Note: the PDK is modified. The flow below ran on IHP SG13G2 with a modified .lib file, in which the cells' delays, pin capacitances and power were randomly rescaled. The results are therefore not those of the original IHP SG13G2. The other PDK files (.lef, .gds, wire RC) are unchanged.

File: config.mk
export PLATFORM = ihp-sg13g2
export DESIGN_NAME = sd_spi_cmd_link_flat
export DESIGN_NICKNAME = d
export VERILOG_FILES = /design/src/rtl/sd_spi_cmd_link_if.sv /design/src/rtl/sd_spi_cmd_link.sv /design/src/flat_wrapper.sv
export SDC_FILE = /design/constraint.sdc
export NUM_CORES = 1
export LEC_CHECK = 0
export ABC_AREA = 0
export BUFFER_PORTS_ARGS = -buffer_cell sg13g2_buf_2
export CORE_ASPECT_RATIO = 2
export CORE_MARGIN = 24
export CORE_UTILIZATION = 59
export CTS_CLUSTER_DIAMETER = 200
export DETAILED_ROUTE_END_ITERATION = 10
export LIB_FILES = /design/modified/sg13g2_stdcell_typ_1p20V_25C.lib
export PLACE_DENSITY = 0.81
export SETUP_SLACK_MARGIN = 0.3
export SYNTH_ARGS = -nofsm -noshare
export SYNTH_HDL_FRONTEND = slang
export SYNTH_SLANG_ARGS = --single-unit
File: constraint.sdc
create_clock -name clk_50 -period 2.02 [get_ports clk_50]
set_input_delay 0.101 -clock clk_50 [delete_from_list [all_inputs] [get_ports clk_50]]
set_output_delay 0.101 -clock clk_50 [all_outputs]
set_load 0.005 [all_outputs]
File: src/rtl/sd_spi_cmd_link_if.sv
// sd_spi_cmd_link_if: SD pin bundle between an SPI host (master) and the card emulator (slave)
// Signals: sd_clk host SCLK, sd_cmd_i MOSI, sd_dat_i[3] CS_n, sd_dat_o[0] MISO, sd_dat_t output enables
interface sd_spi_cmd_link_if;
  logic       sd_clk;
  logic       sd_cmd_i;
  logic [3:0] sd_dat_i;
  logic [3:0] sd_dat_o;
  logic [3:0] sd_dat_t;
  modport master(output sd_clk, sd_cmd_i, sd_dat_i, input sd_dat_o, sd_dat_t);
  modport slave(input sd_clk, sd_cmd_i, sd_dat_i, output sd_dat_o, sd_dat_t);
endinterface

File: src/rtl/sd_spi_cmd_link.sv
// sd_spi_cmd_link: SPI-mode SD card front end framing 48-bit commands, checking CRC7 and answering R1/R2/R3/R7
// Ports: clk_50/reset_n system clock and async active-low reset; sd (slave) SD pins;
// spi_sel CS active; cmd_in/cmd_in_act/cmd_in_crc_good last frame; card_state 0 idle, 4 tran;
// spi_cnt response bits sent. Macro SD_SPI_CMD59_CRC_EN lets CMD59 switch CRC enforcement on.
module sd_spi_cmd_link #(
  parameter int          NCR_BYTES = 1,
  parameter logic [23:0] OCR_VOLT  = 24'hFF8000
) (
  input  logic              clk_50,
  input  logic              reset_n,
  sd_spi_cmd_link_if.slave  sd,
  output logic              spi_sel,
  output logic [47:0]       cmd_in,
  output logic              cmd_in_act,
  output logic              cmd_in_crc_good,
  output logic [3:0]        card_state,
  output logic [7:0]        spi_cnt
);
  typedef enum logic [1:0] {S_IDLE, S_RX, S_NCR, S_RESP} state_t;
  localparam logic [6:0] NCR_LAST = 7'(NCR_BYTES * 8 - 1);
  state_t state, state_n;
  logic [1:0] sclk_s, mosi_s, csn_s;
  logic sclk_q, miso, crc_on, app_cmd;
  logic [6:0] cnt;
  logic [46:0] rx_sh;
  logic [39:0] tx_sh, resp_data;
  logic [5:0] tx_len, resp_len;
  logic rise, fall, cs, start, frame_done, ncr_done, resp_end;
  logic idle, ready, crc_good, crc_bad, acmd41, known;
  logic [47:0] frame;
  logic [5:0] cmd_idx;
  logic [7:0] r1;

  function automatic logic [6:0] crc7(input logic [39:0] d);
    logic [6:0] c;
    c = '0;
    for (int i = 39; i >= 0; i--) c = {c[5:0], 1'b0} ^ ((c[6] ^ d[i]) ? 7'h09 : 7'h00);
    return c;
  endfunction

  assign rise       = sclk_s[1] & ~sclk_q;
  assign fall       = ~sclk_s[1] & sclk_q;
  assign cs         = ~csn_s[1];
  assign spi_sel    = cs;
  assign frame      = {rx_sh, mosi_s[1]};
  assign cmd_idx    = frame[45:40];
  assign start      = state == S_IDLE && rise && !mosi_s[1];
  assign frame_done = state == S_RX && rise && cnt == 7'd47;
  assign ncr_done   = state == S_NCR && rise && cnt == NCR_LAST;
  assign resp_end   = state == S_RESP && fall && spi_cnt == {2'b00, tx_len};
  assign idle       = card_state == 4'd0;
  assign ready      = card_state == 4'd4;
  assign r1         = {7'b0, idle};
  assign crc_good   = crc7(frame[47:8]) == frame[7:1] && frame[46] && frame[0];
  assign crc_bad    = (cmd_idx == 6'd0 || cmd_idx == 6'd8 || crc_on) && !crc_good;
  assign acmd41     = cmd_idx == 6'd41 && app_cmd;
  assign known      = cmd_idx inside {6'd0, 6'd8, 6'd13, 6'd55, 6'd58, 6'd59} || acmd41;
  // MISO is forced high the moment CS is seen released, before the shifter is cleared
  assign sd.sd_dat_o = {3'b111, miso | ~cs};
  assign sd.sd_dat_t = {3'b000, cs};

  // Response is left-aligned in 40 bits; resp_len says how many of them go out
  always_comb begin
    resp_len  = 6'd8;
    resp_data = {crc_bad ? (r1 | 8'h08) : acmd41 ? 8'h00 : cmd_idx == 6'd0 ? 8'h01 : known ? r1 : (r1 | 8'h04), 32'hFFFF_FFFF};
    if (!crc_bad && cmd_idx == 6'd8) begin
      resp_data = {r1, 16'h0000, 4'h0, frame[19:8]};
      resp_len  = 6'd40;
    end
    if (!crc_bad && cmd_idx == 6'd58) begin
      resp_data = {r1, ready, ready, 6'b0, OCR_VOLT};
      resp_len  = 6'd40;
    end
    if (!crc_bad && cmd_idx == 6'd13) begin
      resp_data = {r1, 8'h00, 24'hFF_FFFF};
      resp_len  = 6'd16;
    end
  end

  always_ff @(posedge clk_50 or negedge reset_n)
    if (!reset_n) state <= S_IDLE;
    else state <= state_n;

  always_comb begin
    state_n = state;
    state_n = !cs ? S_IDLE : start ? S_RX : frame_done ? S_NCR : ncr_done ? S_RESP : resp_end ? S_IDLE : state;
  end

  always_ff @(posedge clk_50 or negedge reset_n) begin
    if (!reset_n) begin
      sclk_s          <= '0;
      mosi_s          <= '0;
      csn_s           <= 2'b11;
      sclk_q          <= 1'b0;
      miso            <= 1'b1;
      cnt             <= '0;
      rx_sh           <= '0;
      tx_sh           <= '1;
      tx_len          <= '0;
      spi_cnt         <= '0;
      cmd_in          <= '0;
      cmd_in_act      <= 1'b0;
      cmd_in_crc_good <= 1'b0;
      card_state      <= '0;
      crc_on          <= 1'b0;
      app_cmd         <= 1'b0;
    end else begin
      sclk_s     <= {sclk_s[0], sd.sd_clk};
      sclk_q     <= sclk_s[1];
      mosi_s     <= {mosi_s[0], sd.sd_cmd_i};
      csn_s      <= {csn_s[0], sd.sd_dat_i[3]};
      cmd_in_act <= frame_done;
      if (!cs) begin
        cnt     <= '0;
        miso    <= 1'b1;
        spi_cnt <= '0;
      end else begin
        if (start) begin
          rx_sh <= '0;
          cnt   <= 7'd1;
        end
        if (state == S_RX && rise) begin
          rx_sh <= {rx_sh[45:0], mosi_s[1]};
          cnt   <= frame_done ? 7'd0 : cnt + 7'd1;
        end
        if (state == S_NCR && rise) cnt <= cnt + 7'd1;
        if (frame_done) begin
          cmd_in          <= frame;
          cmd_in_crc_good <= crc_good;
          tx_sh           <= resp_data;
          tx_len          <= resp_len;
          if (!crc_bad) begin
            app_cmd <= cmd_idx == 6'd55;
            if (cmd_idx == 6'd0) begin
              card_state <= 4'd0;
              crc_on     <= 1'b0;
            end
            if (acmd41) card_state <= 4'd4;
`ifdef SD_SPI_CMD59_CRC_EN
            if (cmd_idx == 6'd59) crc_on <= frame[8];
`else
            if (cmd_idx == 6'd59) crc_on <= 1'b0;
`endif
          end
        end
        if (state == S_RESP && fall) begin
          miso    <= resp_end | tx_sh[39];
          tx_sh   <= {tx_sh[38:0], 1'b1};
          spi_cnt <= resp_end ? 8'd0 : spi_cnt + 8'd1;
        end
      end
    end
  end
endmodule

File: src/flat_wrapper.sv
// flat-port wrapper written by rule: the top's interface ports become plain ports
module sd_spi_cmd_link_flat 
#(
  parameter int          NCR_BYTES = 1,
  parameter logic [23:0] OCR_VOLT  = 24'hFF8000
)
  (clk_50, reset_n, spi_sel, cmd_in, cmd_in_act, cmd_in_crc_good, card_state, spi_cnt, sd_sd_clk, sd_sd_cmd_i, sd_sd_dat_i, sd_sd_dat_o, sd_sd_dat_t);
  sd_spi_cmd_link_if sd_i ();
  input  logic clk_50;
  input  logic reset_n;
  output logic spi_sel;
  output logic [47:0] cmd_in;
  output logic cmd_in_act;
  output logic cmd_in_crc_good;
  output logic [3:0] card_state;
  output logic [7:0] spi_cnt;
  input wire logic [$bits(sd_i.sd_clk)-1:0] sd_sd_clk;
  input wire logic [$bits(sd_i.sd_cmd_i)-1:0] sd_sd_cmd_i;
  input wire logic [$bits(sd_i.sd_dat_i)-1:0] sd_sd_dat_i;
  output wire logic [$bits(sd_i.sd_dat_o)-1:0] sd_sd_dat_o;
  output wire logic [$bits(sd_i.sd_dat_t)-1:0] sd_sd_dat_t;
  assign sd_i.sd_clk = sd_sd_clk;
  assign sd_i.sd_cmd_i = sd_sd_cmd_i;
  assign sd_i.sd_dat_i = sd_sd_dat_i;
  assign sd_sd_dat_o = sd_i.sd_dat_o;
  assign sd_sd_dat_t = sd_i.sd_dat_t;
  sd_spi_cmd_link #(.NCR_BYTES(NCR_BYTES), .OCR_VOLT(OCR_VOLT)) u_core (.clk_50(clk_50), .reset_n(reset_n), .sd(sd_i), .spi_sel(spi_sel), .cmd_in(cmd_in), .cmd_in_act(cmd_in_act), .cmd_in_crc_good(cmd_in_crc_good), .card_state(card_state), .spi_cnt(spi_cnt));
endmodule
File: ihp-sg13g2_excerpts/config.mk
# Some lines of ihp-sg13g2/config.mk
# A value set with ?= is a default, which the design's own settings replace.
export DONT_USE_CELLS += \
sg13g2_lgcp_1 \
sg13g2_sighold \
sg13g2_slgcp_1 \
sg13g2_dfrbp_2
export IO_PLACER_V ?= Metal2
export IO_PLACER_H ?= Metal3
export CORE_MARGIN ?= 17.5
export PLACE_DENSITY ?= 0.65
export MIN_ROUTING_LAYER    ?= Metal2
export MAX_ROUTING_LAYER    ?= Metal5
File: ihp-sg13g2_excerpts/tech.lef
# Some lines of ihp-sg13g2/lef/sg13g2_tech.lef
LAYER Metal2
  TYPE ROUTING ;
  DIRECTION VERTICAL ;
  PITCH 0.48 ;
  WIDTH 0.20 ;
END Metal2
LAYER Metal3
  TYPE ROUTING ;
  DIRECTION HORIZONTAL ;
  PITCH 0.42 ;
  WIDTH 0.20 ;
END Metal3
LAYER Metal4
  TYPE ROUTING ;
  DIRECTION VERTICAL ;
  PITCH 0.48 ;
  WIDTH 0.20 ;
END Metal4
LAYER Metal5
  TYPE ROUTING ;
  DIRECTION HORIZONTAL ;
  PITCH 0.42 ;
  WIDTH 0.20 ;
END Metal5
# Some lines of ihp-sg13g2/lef/sg13g2_stdcell.lef
SITE CoreSite
  CLASS CORE ;
  SIZE 0.48 BY 3.78 ;
END CoreSite
File: ihp-sg13g2_excerpts/setRC.tcl
# Some lines of ihp-sg13g2/setRC.tcl
# kohm/um and pF/um, for estimates until the routed wires are extracted.
set_layer_rc -layer Metal2 -resistance 2.53519E-03 -capacitance 1.69121E-04
set_layer_rc -layer Metal3 -resistance 1.54329E-03 -capacitance 1.82832E-04
set_layer_rc -layer Metal4 -resistance 6.31424E-04 -capacitance 1.66454E-04
set_layer_rc -layer Metal5 -resistance 6.84051E-04 -capacitance 8.57431E-05
set_wire_rc -signal -resistance 2.07259E-03 -capacitance 1.73072E-04
set_wire_rc -clock -resistance 2.48603E-03 -capacitance 1.44812E-04
File: ihp-sg13g2_excerpts/modified/cells.lib
/* modified .lib (not the original values) */
/* An excerpt, not the whole library; the values are the modified ones that the flow read. Cells:
   for some kinds of gate, the type with the most instances after synthesis. It also covers part of
   the worst setup path after synthesis. Delay tables are given for some arcs of that path, cut to
   the rows and columns near its slews and loads. Where several tables fit an arc's edges, the
   slowest sets its delay; tables that set no delay on this path are left out. The other tables are
   samples, cut to their first index points. Everything else is left out. */
/* /design/modified/sg13g2_stdcell_typ_1p20V_25C.lib (modified) */
library (sg13g2_stdcell_typ_1p20V_25C) {
  delay_model : table_lookup;
  capacitive_load_unit (1,pf);
  leakage_power_unit : "1pW";
  time_unit : "1ns";
  voltage_unit : "1V";
  input_threshold_pct_fall : 50;
  input_threshold_pct_rise : 50;
  nom_voltage : 1.2;
  output_threshold_pct_fall : 50;
  output_threshold_pct_rise : 50;
  slew_lower_threshold_pct_fall : 20;
  slew_lower_threshold_pct_rise : 20;
  slew_upper_threshold_pct_fall : 80;
  slew_upper_threshold_pct_rise : 80;
  power_lut_template (POWER_7x7ds1) {
    variable_1 : input_transition_time;
    variable_2 : total_output_net_capacitance;
  }
  lu_table_template (TIMING_DELAY_7x7ds1) {
    variable_1 : input_net_transition;
    variable_2 : total_output_net_capacitance;
  }
  power_lut_template (passive_POWER_7x1ds1) {
    variable_1 : input_transition_time;
  }
  cell (sg13g2_a22oi_1) {
    area : 10.8486;
    cell_leakage_power : 390.211;
    pin (Y) {
      direction : "output";
      function : "!((A1*A2)+(B1*B2))";
      timing () {
        related_pin : "A1";
        timing_sense : negative_unate;
        timing_type : combinational;
        cell_rise (TIMING_DELAY_7x7ds1) {
          index_1 ("0.0186, 0.0966, 0.174");
          index_2 ("0.001, 0.0234, 0.039");
          values ( \
            "0.0486678, 0.166995, 0.248167", \
            "0.0738252, 0.19697, 0.278478", \
            "0.0887855, 0.221921, 0.304158" \
          );
        }
      }
    }
    pin (A1) {
      direction : "input";
      capacitance : 0.00319672;
    }
    pin (A2) {
      direction : "input";
      capacitance : 0.00318856;
    }
    pin (B1) {
      direction : "input";
      capacitance : 0.00312901;
    }
    pin (B2) {
      direction : "input";
      capacitance : 0.00310585;
    }
  }
  cell (sg13g2_and2_1) {
    area : 9.072;
    cell_leakage_power : 322.007;
    pin (X) {
      direction : "output";
      function : "(A*B)";
      timing () {
        related_pin : "A";
        timing_sense : positive_unate;
        timing_type : combinational;
        cell_rise (TIMING_DELAY_7x7ds1) {
          index_1 ("0.0186, 0.0966, 0.174");
          index_2 ("0.001, 0.0234");
          values ( \
            "0.0669605, 0.136433", \
            "0.0994721, 0.169927", \
            "0.120807, 0.192097" \
          );
        }
      }
    }
    pin (A) {
      direction : "input";
      capacitance : 0.00251713;
    }
    pin (B) {
      direction : "input";
      capacitance : 0.00251076;
    }
  }
  cell (sg13g2_buf_1) {
    area : 7.2576;
    cell_leakage_power : 293.443;
    pin (X) {
      direction : "output";
      function : "A";
    }
    pin (A) {
      direction : "input";
      capacitance : 0.00282924;
    }
  }
  cell (sg13g2_buf_4) {
    area : 14.5152;
    pin (X) {
      direction : "output";
      function : "A";
      timing () {
        related_pin : "A";
        timing_sense : positive_unate;
        timing_type : combinational;
        cell_fall (TIMING_DELAY_7x7ds1) {
          index_1 ("0.0966, 0.174");
          index_2 ("0.001, 0.0936, 0.156");
          values ( \
            "0.118816, 0.196415, 0.238744", \
            "0.148185, 0.228267, 0.270557" \
          );
        }
      }
    }
    pin (A) {
      direction : "input";
      capacitance : 0.00462769;
    }
  }
  cell (sg13g2_dfrbpq_1) {
    area : 48.9888;
    cell_leakage_power : 1158.87;
    pin (Q) {
      direction : "output";
      function : "IQ";
      timing () {
        related_pin : "CLK";
        timing_sense : non_unate;
        timing_type : rising_edge;
        cell_rise (TIMING_DELAY_7x7ds1) {
          index_1 ("0.0186, 0.0966, 0.174");
          index_2 ("0.001, 0.0234");
          values ( \
            "0.161001, 0.228203", \
            "0.199699, 0.267493", \
            "0.226139, 0.293807" \
          );
        }
      }
    }
    pin (CLK) {
      direction : "input";
      capacitance : 0.00373907;
      internal_power () {
        rise_power (passive_POWER_7x1ds1) {
          index_1 ("0.0186, 0.0966, 0.174");
          values ( \
            "0.0082851, 0.00799537, 0.00801517" \
          );
        }
      }
    }
    pin (D) {
      direction : "input";
      capacitance : 0.00191649;
    }
    pin (RESET_B) {
      direction : "input";
      capacitance : 0.00686699;
    }
    ff (IQ,IQN) {
      clear : "RESET_B'";
      clocked_on : "CLK";
      next_state : "D";
    }
  }
  cell (sg13g2_inv_1) {
    area : 5.4432;
    cell_leakage_power : 98.285;
    pin (Y) {
      direction : "output";
      function : "!(A)";
      timing () {
        related_pin : "A";
        timing_sense : negative_unate;
        timing_type : combinational;
        cell_rise (TIMING_DELAY_7x7ds1) {
          index_1 ("0.0186, 0.0966");
          index_2 ("0.001, 0.0234");
          values ( \
            "0.0201534, 0.083199", \
            "0.0390367, 0.124831" \
          );
        }
      }
    }
    pin (A) {
      direction : "input";
      capacitance : 0.00358431;
    }
  }
  cell (sg13g2_mux2_1) {
    area : 18.144;
    cell_leakage_power : 330.094;
    pin (X) {
      direction : "output";
      function : "(!S*A0)+(S*A1)";
      timing () {
        related_pin : "S";
        timing_sense : negative_unate;
        timing_type : combinational;
        when : "(A0 * !A1)";
        cell_rise (TIMING_DELAY_7x7ds1) {
          index_1 ("0.0186, 0.0966, 0.174");
          index_2 ("0.001, 0.0234");
          values ( \
            "0.146764, 0.234701", \
            "0.189056, 0.277125", \
            "0.215358, 0.303394" \
          );
        }
      }
      internal_power () {
        related_pin : "S";
        rise_power (POWER_7x7ds1) {
          index_1 ("0.0186, 0.0966, 0.174");
          index_2 ("0.001, 0.0234");
          values ( \
            "0.00953061, 0.00993024", \
            "0.0094347, 0.00981407", \
            "0.00940194, 0.00970697" \
          );
        }
      }
    }
    pin (A0) {
      direction : "input";
      capacitance : 0.00261372;
    }
    pin (A1) {
      direction : "input";
      capacitance : 0.00271153;
    }
    pin (S) {
      direction : "input";
      capacitance : 0.00474729;
    }
  }
  cell (sg13g2_nand2_1) {
    area : 7.2576;
    cell_leakage_power : 167.366;
    pin (Y) {
      direction : "output";
      function : "!(A*B)";
    }
    pin (A) {
      direction : "input";
      capacitance : 0.00375171;
    }
    pin (B) {
      direction : "input";
      capacitance : 0.00387156;
    }
  }
  cell (sg13g2_nand4_1) {
    area : 10.8864;
    pin (Y) {
      direction : "output";
      function : "!(A*B*C*D)";
      timing () {
        related_pin : "C";
        timing_sense : negative_unate;
        timing_type : combinational;
        cell_fall (TIMING_DELAY_7x7ds1) {
          index_1 ("0.0186, 0.0966, 0.174");
          index_2 ("0.001, 0.0234, 0.039");
          values ( \
            "0.0530571, 0.172266, 0.254346", \
            "0.0702428, 0.192358, 0.274717", \
            "0.0822512, 0.209824, 0.292648" \
          );
        }
      }
    }
    pin (A) {
      direction : "input";
      capacitance : 0.00373234;
    }
    pin (B) {
      direction : "input";
      capacitance : 0.00391344;
    }
    pin (C) {
      direction : "input";
      capacitance : 0.00393779;
    }
    pin (D) {
      direction : "input";
      capacitance : 0.00389914;
    }
  }
  cell (sg13g2_nor2_1) {
    area : 7.2576;
    cell_leakage_power : 198.187;
    pin (Y) {
      direction : "output";
      function : "!(A+B)";
    }
    pin (A) {
      direction : "input";
      capacitance : 0.003588;
    }
    pin (B) {
      direction : "input";
      capacitance : 0.00344449;
    }
  }
  cell (sg13g2_nor2_2) {
    area : 10.8864;
    pin (Y) {
      direction : "output";
      function : "!(A+B)";
      timing () {
        related_pin : "A";
        timing_sense : negative_unate;
        timing_type : combinational;
        cell_rise (TIMING_DELAY_7x7ds1) {
          index_1 ("0.0966, 0.174");
          index_2 ("0.001, 0.0234, 0.039");
          values ( \
            "0.044537, 0.0971976, 0.129966", \
            "0.0529592, 0.114118, 0.148798" \
          );
        }
      }
    }
    pin (A) {
      direction : "input";
      capacitance : 0.00684792;
    }
    pin (B) {
      direction : "input";
      capacitance : 0.0066131;
    }
  }
  cell (sg13g2_o21ai_1) {
    area : 9.072;
    cell_leakage_power : 177.296;
    pin (Y) {
      direction : "output";
      function : "!((A1+A2)*B1)";
      timing () {
        related_pin : "A2";
        timing_sense : negative_unate;
        timing_type : combinational;
        cell_rise (TIMING_DELAY_7x7ds1) {
          index_1 ("0.0186, 0.0966, 0.174");
          index_2 ("0.001, 0.0234");
          values ( \
            "0.0514657, 0.1904", \
            "0.0773497, 0.221753", \
            "0.095517, 0.25238" \
          );
        }
      }
    }
    pin (A1) {
      direction : "input";
      capacitance : 0.00387728;
    }
    pin (A2) {
      direction : "input";
      capacitance : 0.00384169;
    }
    pin (B1) {
      direction : "input";
      capacitance : 0.00369107;
    }
  }
  cell (sg13g2_or2_1) {
    area : 9.072;
    cell_leakage_power : 248.173;
    pin (X) {
      direction : "output";
      function : "(A+B)";
      timing () {
        related_pin : "A";
        timing_sense : positive_unate;
        timing_type : combinational;
        cell_rise (TIMING_DELAY_7x7ds1) {
          index_1 ("0.0186, 0.0966, 0.174");
          index_2 ("0.001, 0.0234");
          values ( \
            "0.0715857, 0.155373", \
            "0.118784, 0.203236", \
            "0.149221, 0.234777" \
          );
        }
      }
    }
    pin (A) {
      direction : "input";
      capacitance : 0.00328344;
    }
    pin (B) {
      direction : "input";
      capacitance : 0.00305517;
    }
  }
  cell (sg13g2_tiehi) {
    area : 7.2576;
    cell_leakage_power : 126.003;
    pin (L_HI) {
      direction : "output";
      function : "1";
    }
  }
  cell (sg13g2_xnor2_1) {
    area : 14.5152;
    cell_leakage_power : 342.79;
    pin (Y) {
      direction : "output";
      function : "!(A^B)";
      timing () {
        related_pin : "B";
        timing_sense : non_unate;
        timing_type : combinational;
        cell_rise (TIMING_DELAY_7x7ds1) {
          index_1 ("0.0186, 0.0966, 0.174");
          index_2 ("0.001, 0.0234");
          values ( \
            "0.0381834, 0.14597", \
            "0.0611057, 0.175141", \
            "0.0754816, 0.202903" \
          );
        }
      }
      internal_power () {
        related_pin : "B";
        rise_power (POWER_7x7ds1) {
          index_1 ("0.0186, 0.0966");
          index_2 ("0.001, 0.0234");
          values ( \
            "0.0058069, 0.00578277", \
            "0.00556075, 0.00567584" \
          );
        }
      }
    }
    pin (A) {
      direction : "input";
      capacitance : 0.00550935;
    }
    pin (B) {
      direction : "input";
      capacitance : 0.00498654;
    }
  }
}
Results with the modified .lib:
# Yosys cells after proc, flatten, opt, wreduce, memory -nomap -nowiden
# Index checks and enable logic that the tools add are counted.
# W data, S select, Z words.
[word_totals] ff_bits=174 input_bits=8 out_inout_bits=71 word_cells=230
[op_classes] add_sub_neg=2 n_eq_ne=14 n_mux=73 bitwise=86 n_reduce_logical=38
[ops] operator="$xor A7 B7 Y7" count=39
[ops] operator="$mux W40" count=5
[ops] operator="$mux W4" count=42
[ops] operator="$mux W47" count=2
[ops] operator="$mux W8" count=6
[ops] operator="$xor A1 B1 Y1" count=38
[ops] operator="$mux W7" count=5
[ops] operator="$eq A6 B6 Y1 const B" count=4
[ops] operator="$mux W6" count=3
[ops] operator="$logic_and A1 B1 Y1" count=15
[ops] operator="$eq A6 B4 Y1 const B" count=2
[ops] operator="$mux W2" count=5
[ops] operator="$reduce_bool A2 Y1" count=5
[ops] operator="$add A8 B1 Y8 const B" count=1
[ops] operator="$eq A8 B6 Y1" count=1
[ops] operator="$reduce_and A4 Y1" count=2
[ops] operator="$add A7 B1 Y7 const B" count=1
[ops] operator="$eq A7 B3 Y1 const B" count=1
[ops] operator="$eq A7 B6 Y1 const B" count=1
[ops] operator="$eq A7 B7 Y1" count=1
[ops] operator="$logic_not A6 Y1" count=1
[ops] operator="$reduce_and A2 Y1" count=3
[ops] operator="$reduce_bool A6 Y1" count=1
[ops] operator="$reduce_bool A5 Y1" count=1
[ops] operator="other kinds (15)" count=28

# Logic depth before layout (Yosys ltp)
[logic_depth] ltp_word=129 depth_mapped=13

# Least setup slack after synthesis
# OpenSTA, ideal clock, no wires.
[synth_timing] path_kind="reg-to-reg" start="register u_core.rx_sh[42]" end="register u_core.tx_sh[10]" setup_time_ns=0.130 arrival_time_ns=1.700 required_ns=1.890 path_slack_ns=0.189 stages_incl_launch_ff=14 path_buffers=2 period_less_slack_ns=1.831 cell_sequence="dfrbpq_1 -> buf_8 -> xor2_1 -> xnor2_1 -> xnor2_1 -> xnor2_1 -> xnor2_1 -> xnor2_1 -> mux2_1 -> nand4_1 -> nor2_2 -> nand4_1 -> buf_4 -> o21ai_1"
[synth_between] elab_chain_cells=66 word_cells_on_any_way=110
[synth_lines] element="from (decl)" line="sd_spi_cmd_link.sv:25" source="logic [46:0] rx_sh;"
[synth_lines] element="from (signal assigned)" line="sd_spi_cmd_link.sv:123" source="rx_sh <= {rx_sh[45:0], mosi_s[1]};"
[synth_lines] element="$xor A1 B1 Y1" line="sd_spi_cmd_link.sv:37" source="for (int i = 39; i >= 0; i--) c = {c[5:0], 1'b0} ^ ((c[6] ^ d[i]) ? 7'h09 : 7'h00);"
[synth_lines] element="$mux W4" line="sd_spi_cmd_link.sv:37"
[synth_lines] element="$xor A7 B7 Y7 (4 in series)" line="sd_spi_cmd_link.sv:37"
[synth_lines] element="$xor A1 B1 Y1 / $xor A7 B7 Y7 (equally long branches)" line="sd_spi_cmd_link.sv:37"
[synth_lines] element="$mux W4 / $xor A7 B7 Y7 (equally long branches)" line="sd_spi_cmd_link.sv:37"
[synth_lines] element="$xor A7 B7 Y7" line="sd_spi_cmd_link.sv:37"
[synth_lines] element="$xor A7 B7 Y7 / $xor A1 B1 Y1 (equally long branches)" line="sd_spi_cmd_link.sv:37"
[synth_lines] element="$xor A7 B7 Y7 / $mux W4 (equally long branches)" line="sd_spi_cmd_link.sv:37"
[synth_lines] element="[47 not listed]"
[synth_lines] element="$logic_and A1 B1 Y1" line="sd_spi_cmd_link.sv:55" source="assign crc_bad = (cmd_idx == 6'd0 || cmd_idx == 6'd8 || crc_on) && !crc_good;"
[synth_lines] element="$logic_not A1 Y1" line="sd_spi_cmd_link.sv:66, sd_spi_cmd_link.sv:70, sd_spi_cmd_link.sv:74"
[synth_lines] element="$logic_and A1 B1 Y1" line="sd_spi_cmd_link.sv:66" source="if (!crc_bad && cmd_idx == 6'd8) begin"
[synth_lines] element="$mux W40" line="sd_spi_cmd_link.sv:66"
[synth_lines] element="$mux W40" line="sd_spi_cmd_link.sv:70" source="if (!crc_bad && cmd_idx == 6'd58) begin"
[synth_lines] element="$mux W40 *" line="sd_spi_cmd_link.sv:74" source="if (!crc_bad && cmd_idx == 6'd13) begin"
[synth_lines] element="$mux W40 *" line="sd_spi_cmd_link.sv:127" source="if (frame_done) begin"
[synth_lines] element="$mux W40 *" line="sd_spi_cmd_link.sv:146" source="if (state == S_RESP && fall) begin"
[synth_lines] element="to (signal assigned)" line="sd_spi_cmd_link.sv:130" source="tx_sh <= resp_data;"
[synth_lines] element="to (signal assigned)" line="sd_spi_cmd_link.sv:148" source="tx_sh <= {tx_sh[38:0], 1'b1};"
[synth_lines] element="to (decl)" line="sd_spi_cmd_link.sv:26" source="logic [39:0] tx_sh, resp_data;"
# Every way passes the cells marked *; elsewhere a longest branch is shown, timed or not. The select of a mux whose other input is x is not followed.
# A chain may end at the register's enable or synchronous reset.

# Final worst setup path
[layout_timing] start="register u_core.rx_sh[42]" end="register u_core.tx_sh[11]"
# The elaborated chain is that of the path after synthesis.

# Use of the excerpt's cells after synthesis
[synth_cell_usage] lib_cell="dfrbpq_1" count=167 area_um2=8181.1
[synth_cell_usage] lib_cell="xnor2_1" count=80 area_um2=1161.2
[synth_cell_usage] lib_cell="inv_1" count=75 area_um2=408.2
[synth_cell_usage] lib_cell="a22oi_1" count=69 area_um2=748.6
[synth_cell_usage] lib_cell="mux2_1" count=53 area_um2=961.6
[synth_cell_usage] lib_cell="buf_1" count=49 area_um2=355.6
[synth_cell_usage] lib_cell="o21ai_1" count=47 area_um2=426.4
[synth_cell_usage] lib_cell="nor2_1" count=36 area_um2=261.3
[synth_cell_usage] lib_cell="nand2_1" count=34 area_um2=246.8
[synth_cell_usage] lib_cell="nand4_1" count=7 area_um2=76.2
[synth_cell_usage] lib_cell="and2_1" count=6 area_um2=54.4
[synth_cell_usage] lib_cell="buf_4" count=5 area_um2=72.6
[synth_cell_usage] lib_cell="or2_1" count=3 area_um2=27.2
[synth_cell_usage] lib_cell="nor2_2" count=1 area_um2=10.9
[synth_cell_usage] lib_cell="tiehi" count=1 area_um2=7.3
[synth_cell_usage] lib_cell="types not in the excerpt (15)" count=129 area_um2=1348.1
[synth_cell_usage] lib_cell="total" count=762 area_um2=14347.5

# Worst setup path after synthesis, arc by arc
# OpenSTA, ideal clock, no wires.
[synth_path_start] path_kind="reg-to-reg" launch_clock_arrival_ns=0.0000
[synth_arcs] lib_cell="dfrbpq_1" arc="CLK -> Q" edge_in_out="rise -> rise" in_slew_ns=0.0000 fanout=1 load_cap_pF=0.0109 cell_delay_ns=0.1814 out_arrival_ns=0.1814
[synth_arcs] lib_cell="buf_8" arc="A -> X" edge_in_out="rise -> rise" in_slew_ns=0.0568 fanout=10 load_cap_pF=0.0370 cell_delay_ns=0.1054 out_arrival_ns=0.2868
[synth_arcs] lib_cell="xor2_1" arc="A -> X" edge_in_out="rise -> rise" in_slew_ns=0.0397 fanout=2 load_cap_pF=0.0111 cell_delay_ns=0.1150 out_arrival_ns=0.4018
[synth_arcs] lib_cell="xnor2_1" arc="A -> Y" edge_in_out="rise -> rise" in_slew_ns=0.0970 fanout=2 load_cap_pF=0.0100 cell_delay_ns=0.1110 out_arrival_ns=0.5128
[synth_arcs] lib_cell="xnor2_1" arc="B -> Y" edge_in_out="rise -> rise" in_slew_ns=0.0946 fanout=4 load_cap_pF=0.0219 cell_delay_ns=0.1667 out_arrival_ns=0.6795
[synth_arcs] lib_cell="xnor2_1" arc="A -> Y" edge_in_out="rise -> rise" in_slew_ns=0.1701 fanout=1 load_cap_pF=0.0050 cell_delay_ns=0.1106 out_arrival_ns=0.7901
[synth_arcs] lib_cell="xnor2_1" arc="B -> Y" edge_in_out="rise -> rise" in_slew_ns=0.0696 fanout=2 load_cap_pF=0.0111 cell_delay_ns=0.1035 out_arrival_ns=0.8936
[synth_arcs] lib_cell="xnor2_1" arc="A -> Y" edge_in_out="rise -> fall" in_slew_ns=0.1018 fanout=1 load_cap_pF=0.0047 cell_delay_ns=0.0775 out_arrival_ns=0.9711
[synth_arcs] lib_cell="mux2_1" arc="S -> X" edge_in_out="fall -> rise" in_slew_ns=0.0444 fanout=1 load_cap_pF=0.0041 cell_delay_ns=0.1728 out_arrival_ns=1.1440
[synth_arcs] lib_cell="nand4_1" arc="C -> Y" edge_in_out="rise -> fall" in_slew_ns=0.0459 fanout=4 load_cap_pF=0.0176 cell_delay_ns=0.1479 out_arrival_ns=1.2918
[synth_arcs] lib_cell="nor2_2" arc="A -> Y" edge_in_out="fall -> rise" in_slew_ns=0.1516 fanout=2 load_cap_pF=0.0081 cell_delay_ns=0.0691 out_arrival_ns=1.3610
[synth_arcs] lib_cell="nand4_1" arc="C -> Y" edge_in_out="rise -> fall" in_slew_ns=0.0461 fanout=3 load_cap_pF=0.0117 cell_delay_ns=0.1165 out_arrival_ns=1.4774
[synth_arcs] lib_cell="buf_4" arc="A -> X" edge_in_out="fall -> fall" in_slew_ns=0.1119 fanout=10 load_cap_pF=0.0363 cell_delay_ns=0.1544 out_arrival_ns=1.6318
[synth_arcs] lib_cell="o21ai_1" arc="A2 -> Y" edge_in_out="fall -> rise" in_slew_ns=0.0532 fanout=1 load_cap_pF=0.0019 cell_delay_ns=0.0686 out_arrival_ns=1.7004
[synth_capture] arrival_time_ns=1.7004 required_ns=1.8896 path_slack_ns=0.1891

Results with the modified .lib:
==> results.md <==
Power and ir drop:
- Of the total power, the share spent switching nets is 0.2032.
- The internal power of the cells totals 0.005492 W.
- The switching component of the power is 0.001401 W.
- The part of the total power dissipated in the clock network is 0.496.
- Of the total power, combinational logic draws 0.016.
- The cell area power density is 404.5 mW/mm².
- The completed layout was analyzed and its total power is 0.006893 W.
- The share of total power dissipated in sequential elements is 0.488.
- IR analysis of the VDD net gives a maximum drop of 10.56 mV.
- The standby leakage power is 1238 nW.

Floorplanning:
- The flow inserted 0 tap cells.
- Pin placement for this block handled 79 I/O pins.
- The die height is 268.6 µm.
- The region available for standard cell placement spans 0.02368 mm².
- The initial core utilization is 0.6059.
- The die covers 0.04251 mm².
- The die width is 158.3 µm.
- The number of cell rows is 57.

Routing:
- The via density per instance is 6.742.
- After detailed routing, the total wire length is 28.71 mm.
- The first TritonRoute pass finished after 5 iterations.
- The post-route DRC violation count is 0.
- Detailed routing inserted a total of 6412 vias.
- The post-detailed-route count of antenna-violating nets is 0.
- For this block, the initial DRC count from the detailed router was 548.
- The detail-routed net length per standard cell is 30.18 µm.

Final layout:
- Of the cells placed in the final design, the portion with a size suffix greater than 1 is 0.1472.
- The final layout contains 954 nets.
- The repair_antennas step left the layout with diodes totalling 0.
- The layout-stage area growth over the synthesis result is 18.76%.
- The finished layout cell area is 0.01704 mm².
- The final core utilization is 0.7196.
- The layout has 922 filler cells.

GRT:
- The largest net degree at the start of global routing is 17.
- The number of global-route vias before repair is 6385.
- After global routing the overflow that remains totals 0.
- The first global-routing pass estimated 45.34 mm of wire.
- The initial antenna violation count is 0.
- In the global route stage, overall resource usage came out at 0.09413.

STA:
- The number of max-fanout violations in the final report was 1.
- The ratio of final minimum period to clock period is 1.015.
- The final setup violation count is 8.
- The worst-case headroom to the max-slew limit is 0.8595.
- The hold violation count in the final report is 0.
- The slew at the pin closest to its max-slew limit is 352.3 ps.
- The final-layout setup total negative slack is -105.2 ps.
- Across all setup checks in the final design, the least slack found is -30.72 ps.
- Clock skew on the completed layout was measured at 12.47 ps.
- The upper clock frequency limit is 487.6 MHz.
- Setup repair after global routing could not meet its margin everywhere.
- The final-report max-slew violation count came to 0.
- The shortest period the worst path allows is 2051 ps.

Worst setup path:
- The setup path with the least slack is of type reg -> reg.
- The arrival time at the worst endpoint is 2400 ps.
- The worst setup path is launched from a register.
- Data on the critical path is required at its endpoint by 2370 ps.
- In this run the critical register-to-register path is launched from u_core.rx_sh[42]$_DFFE_PN0P_.
- The setup check on the worst reg-to-reg path leaves a slack of -30 ps.
- The largest fanout of any net on the critical path is 4.
- The endpoint identified for the worst register-to-register timing path is u_core.tx_sh[11]$_DFFE_PN1P_.
- For the worst flop-to-flop path, the logic depth is 12.
- STA classifies the critical path endpoint as a register.

Synth:
- The number of cells produced by synthesis is 762.
- Synthesis inferred 167 register bits.
- The netlist uses 30 different library cells.
- For this run, the number of Yosys warnings is 1.
- The share of the Yosys chip area taken by registers is 0.5702.
- The mapped netlist covers 0.01435 mm².
- Dividing the synthesized area by the synthesized cell count gives 18.83 µm².

Placed design:
- The weighted congestion reported at the end of routability-driven placement is 0.5056.
- Prior to clock tree synthesis, the placed netlist has a worst setup slack of -24.36 ps.
- The estimated wirelength of the detail-placed design is 20.74 mm.
- The placed instances occupy a cell area of 0.01528 mm².
- The port buffer count is 66.

CTS:
- The clock-pin transition on the worst setup and hold timing paths is 40 ps.
- CTS saw 167 sinks.
- The clock tree synthesis step divided the H-tree into 5 levels.
- In this run the deepest clock path goes through 3 buffers.
- The later pin in the worst-skew pair is clocked with a latency of 500 ps.
- Counting the buffers created by CTS gives 49.
- The root buffer selected by CTS is sg13g2_buf_8.
- The TritonCTS clock tree is built.

Status:
- The checks that failed: fanout limit, setup timing.
- The flow ran to the end, but the final reports show violations.

Flow run:
- The max-cap check violation count is 0.

Hold path:
- In this run the worst hold path is classified as in -> async.
## worst max-delay path, cell delays in order (launching register included)
cell and delay [ps]:
sg13g2_dfrbpq_1 230, sg13g2_xor2_1 150, sg13g2_xnor2_1 130, sg13g2_xnor2_1 220, sg13g2_xnor2_1 120, sg13g2_xnor2_1 140
sg13g2_xnor2_1 80, sg13g2_mux2_1 180, sg13g2_nand4_1 140, sg13g2_nor2_2 70, sg13g2_nand4_1 180, sg13g2_buf_2 170
sg13g2_o21ai_1 100
## cells by family after synthesis
| group | share of synthesized area |
|---|---|
| simple gates | 0.08637 |
| other cells | 0.001012 |
| mux | 0.06702 |
| flops | 0.5702 |
| buf+inv | 0.06310 |
| compound gates | 0.1131 |
| xor+xnor | 0.09915 |
## worst max-delay path by stage
stage / from / endpoint / slack [ps]
2_1_floorplan: u_core.rx_sh[39]$_DFFE_PN0P_ / u_core.tx_sh[9]$_DFFE_PN1P_ / 210
3_3_place_gp: u_core.rx_sh[43]$_DFFE_PN0P_ / u_core.tx_sh[7]$_DFFE_PN1P_ / 90
3_5_place_dp: u_core.rx_sh[46]$_DFFE_PN0P_ / u_core.tx_sh[10]$_DFFE_PN1P_ / -20
4_1_cts: u_core.rx_sh[43]$_DFFE_PN0P_ / u_core.tx_sh[7]$_DFFE_PN1P_ / 40
5_1_grt: u_core.rx_sh[43]$_DFFE_PN0P_ / u_core.tx_sh[11]$_DFFE_PN1P_ / -180
6_report: u_core.rx_sh[42]$_DFFE_PN0P_ / u_core.tx_sh[11]$_DFFE_PN1P_ / -30
## stage by stage
step	std cells	hold slack, ps
2_1_floorplan	769	134.2
5_1_grt	951	74.58
3_5_place_dp	877	196.9
6_report	951	73.66
4_1_cts	949	50.53
3_3_place_gp	875	193.0
## flip-flops by register name, summed over array words and instances (netlist names)
name and count:
u_core.card_state 1, u_core.rx_sh 47, u_core.cmd_in_act 1, u_core.sclk_s 2, u_core.mosi_s 2, u_core.tx_sh 40, u_core.tx_len 3, u_core.sclk_q 1
u_core.csn_s 2, u_core.cnt 7, u_core.cmd_in 48, u_core.state 2, u_core.app_cmd 1, u_core.cmd_in_crc_good 1, u_core.miso 1, u_core.spi_cnt 8
## cell usage after synthesis (all sizes together)
master  number  share of area
a221oi       2         0.0020
mux2        53          0.067
nor4         6         0.0046
tiehi        1        0.00051
inv         75          0.028
nand2       34          0.017
a22oi       69          0.052
nor2b        2         0.0013
dfrbpq     167           0.57
nand2b       7         0.0044
or2          3         0.0019
xnor2       80          0.081
nand4        7         0.0053
or3          2         0.0018
o21ai       47          0.030
and2         6         0.0038
nor2        37          0.019
tielo        1        0.00051
a21o         8         0.0071
and3         1        0.00089
nand3       17          0.011
nor3        23          0.015
buf         60          0.035
and4         1         0.0010
xor2        18          0.018
a21oi       35          0.022
## placed cells by master (no fill, tap or decap), types with 17 or more instances in the layout
master,netlist,layout
sg13g2_o21ai_1,47,47
sg13g2_dfrbpq_1,167,163
sg13g2_xnor2_1,80,80
sg13g2_buf_2,5,77
sg13g2_mux2_1,53,52
sg13g2_inv_1,75,82
sg13g2_nor2_1,36,36
sg13g2_a22oi_1,69,69
sg13g2_buf_8,1,35
sg13g2_nor3_1,23,22
sg13g2_buf_1,49,103
sg13g2_a21oi_1,35,34
sg13g2_xor2_1,18,18
sg13g2_nand2_1,34,32
sg13g2_nand3_1,17,17
## cell type report
class                      count  area (µm²)  area share
inverter                      75       408.2     0.02395
multi-input combinational    458        5282      0.3099
timing repair buffer         186        1557     0.09134
tie                            9       65.32    0.003833
clock inverter                 7       38.10    0.002236
clock buffer                  49        1504     0.08826
sequential                   167        8188      0.4805
## metal layers
layer   track usage  part of all wire  routed length (µm)  vias to the layer above
Metal4      0.01316             0.084                2416                        4
Metal3       0.1128              0.34                9790                      361
Metal1            -                 -                   -                     3082
Metal2       0.2667              0.57               16480                     2965
Metal5            0           0.00063                  18                        -
## power groups by stage
| stage | registers, W | logic (W) | clock network, W |
|---|---|---|---|
| final | 0.00336 | 0.000112 | 0.00342 |
| after global routing | 0.00336 | 0.000123 | 0.00358 |
| after CTS | 0.00336 | 0.000111 | 0.00344 |
| after detailed placement | 0.00340 | 0.000104 | 0 |
| after global placement | 0.00340 | 0.0000989 | 0 |
| after floorplan | 0.00340 | 0.0000307 | 0 |
## timing repair
item | CTS | global route
cloned | 0 | 0
gates resized for setup | 10 | 4
setup endpoints to repair | 71 | 70
setup buffers | 13 | 2
hold buffers | 3 | 0
hold endpoints to repair | 3 | 0
pin swaps | 13 | 9
Note: power is estimated with default switching activity, not from simulation.
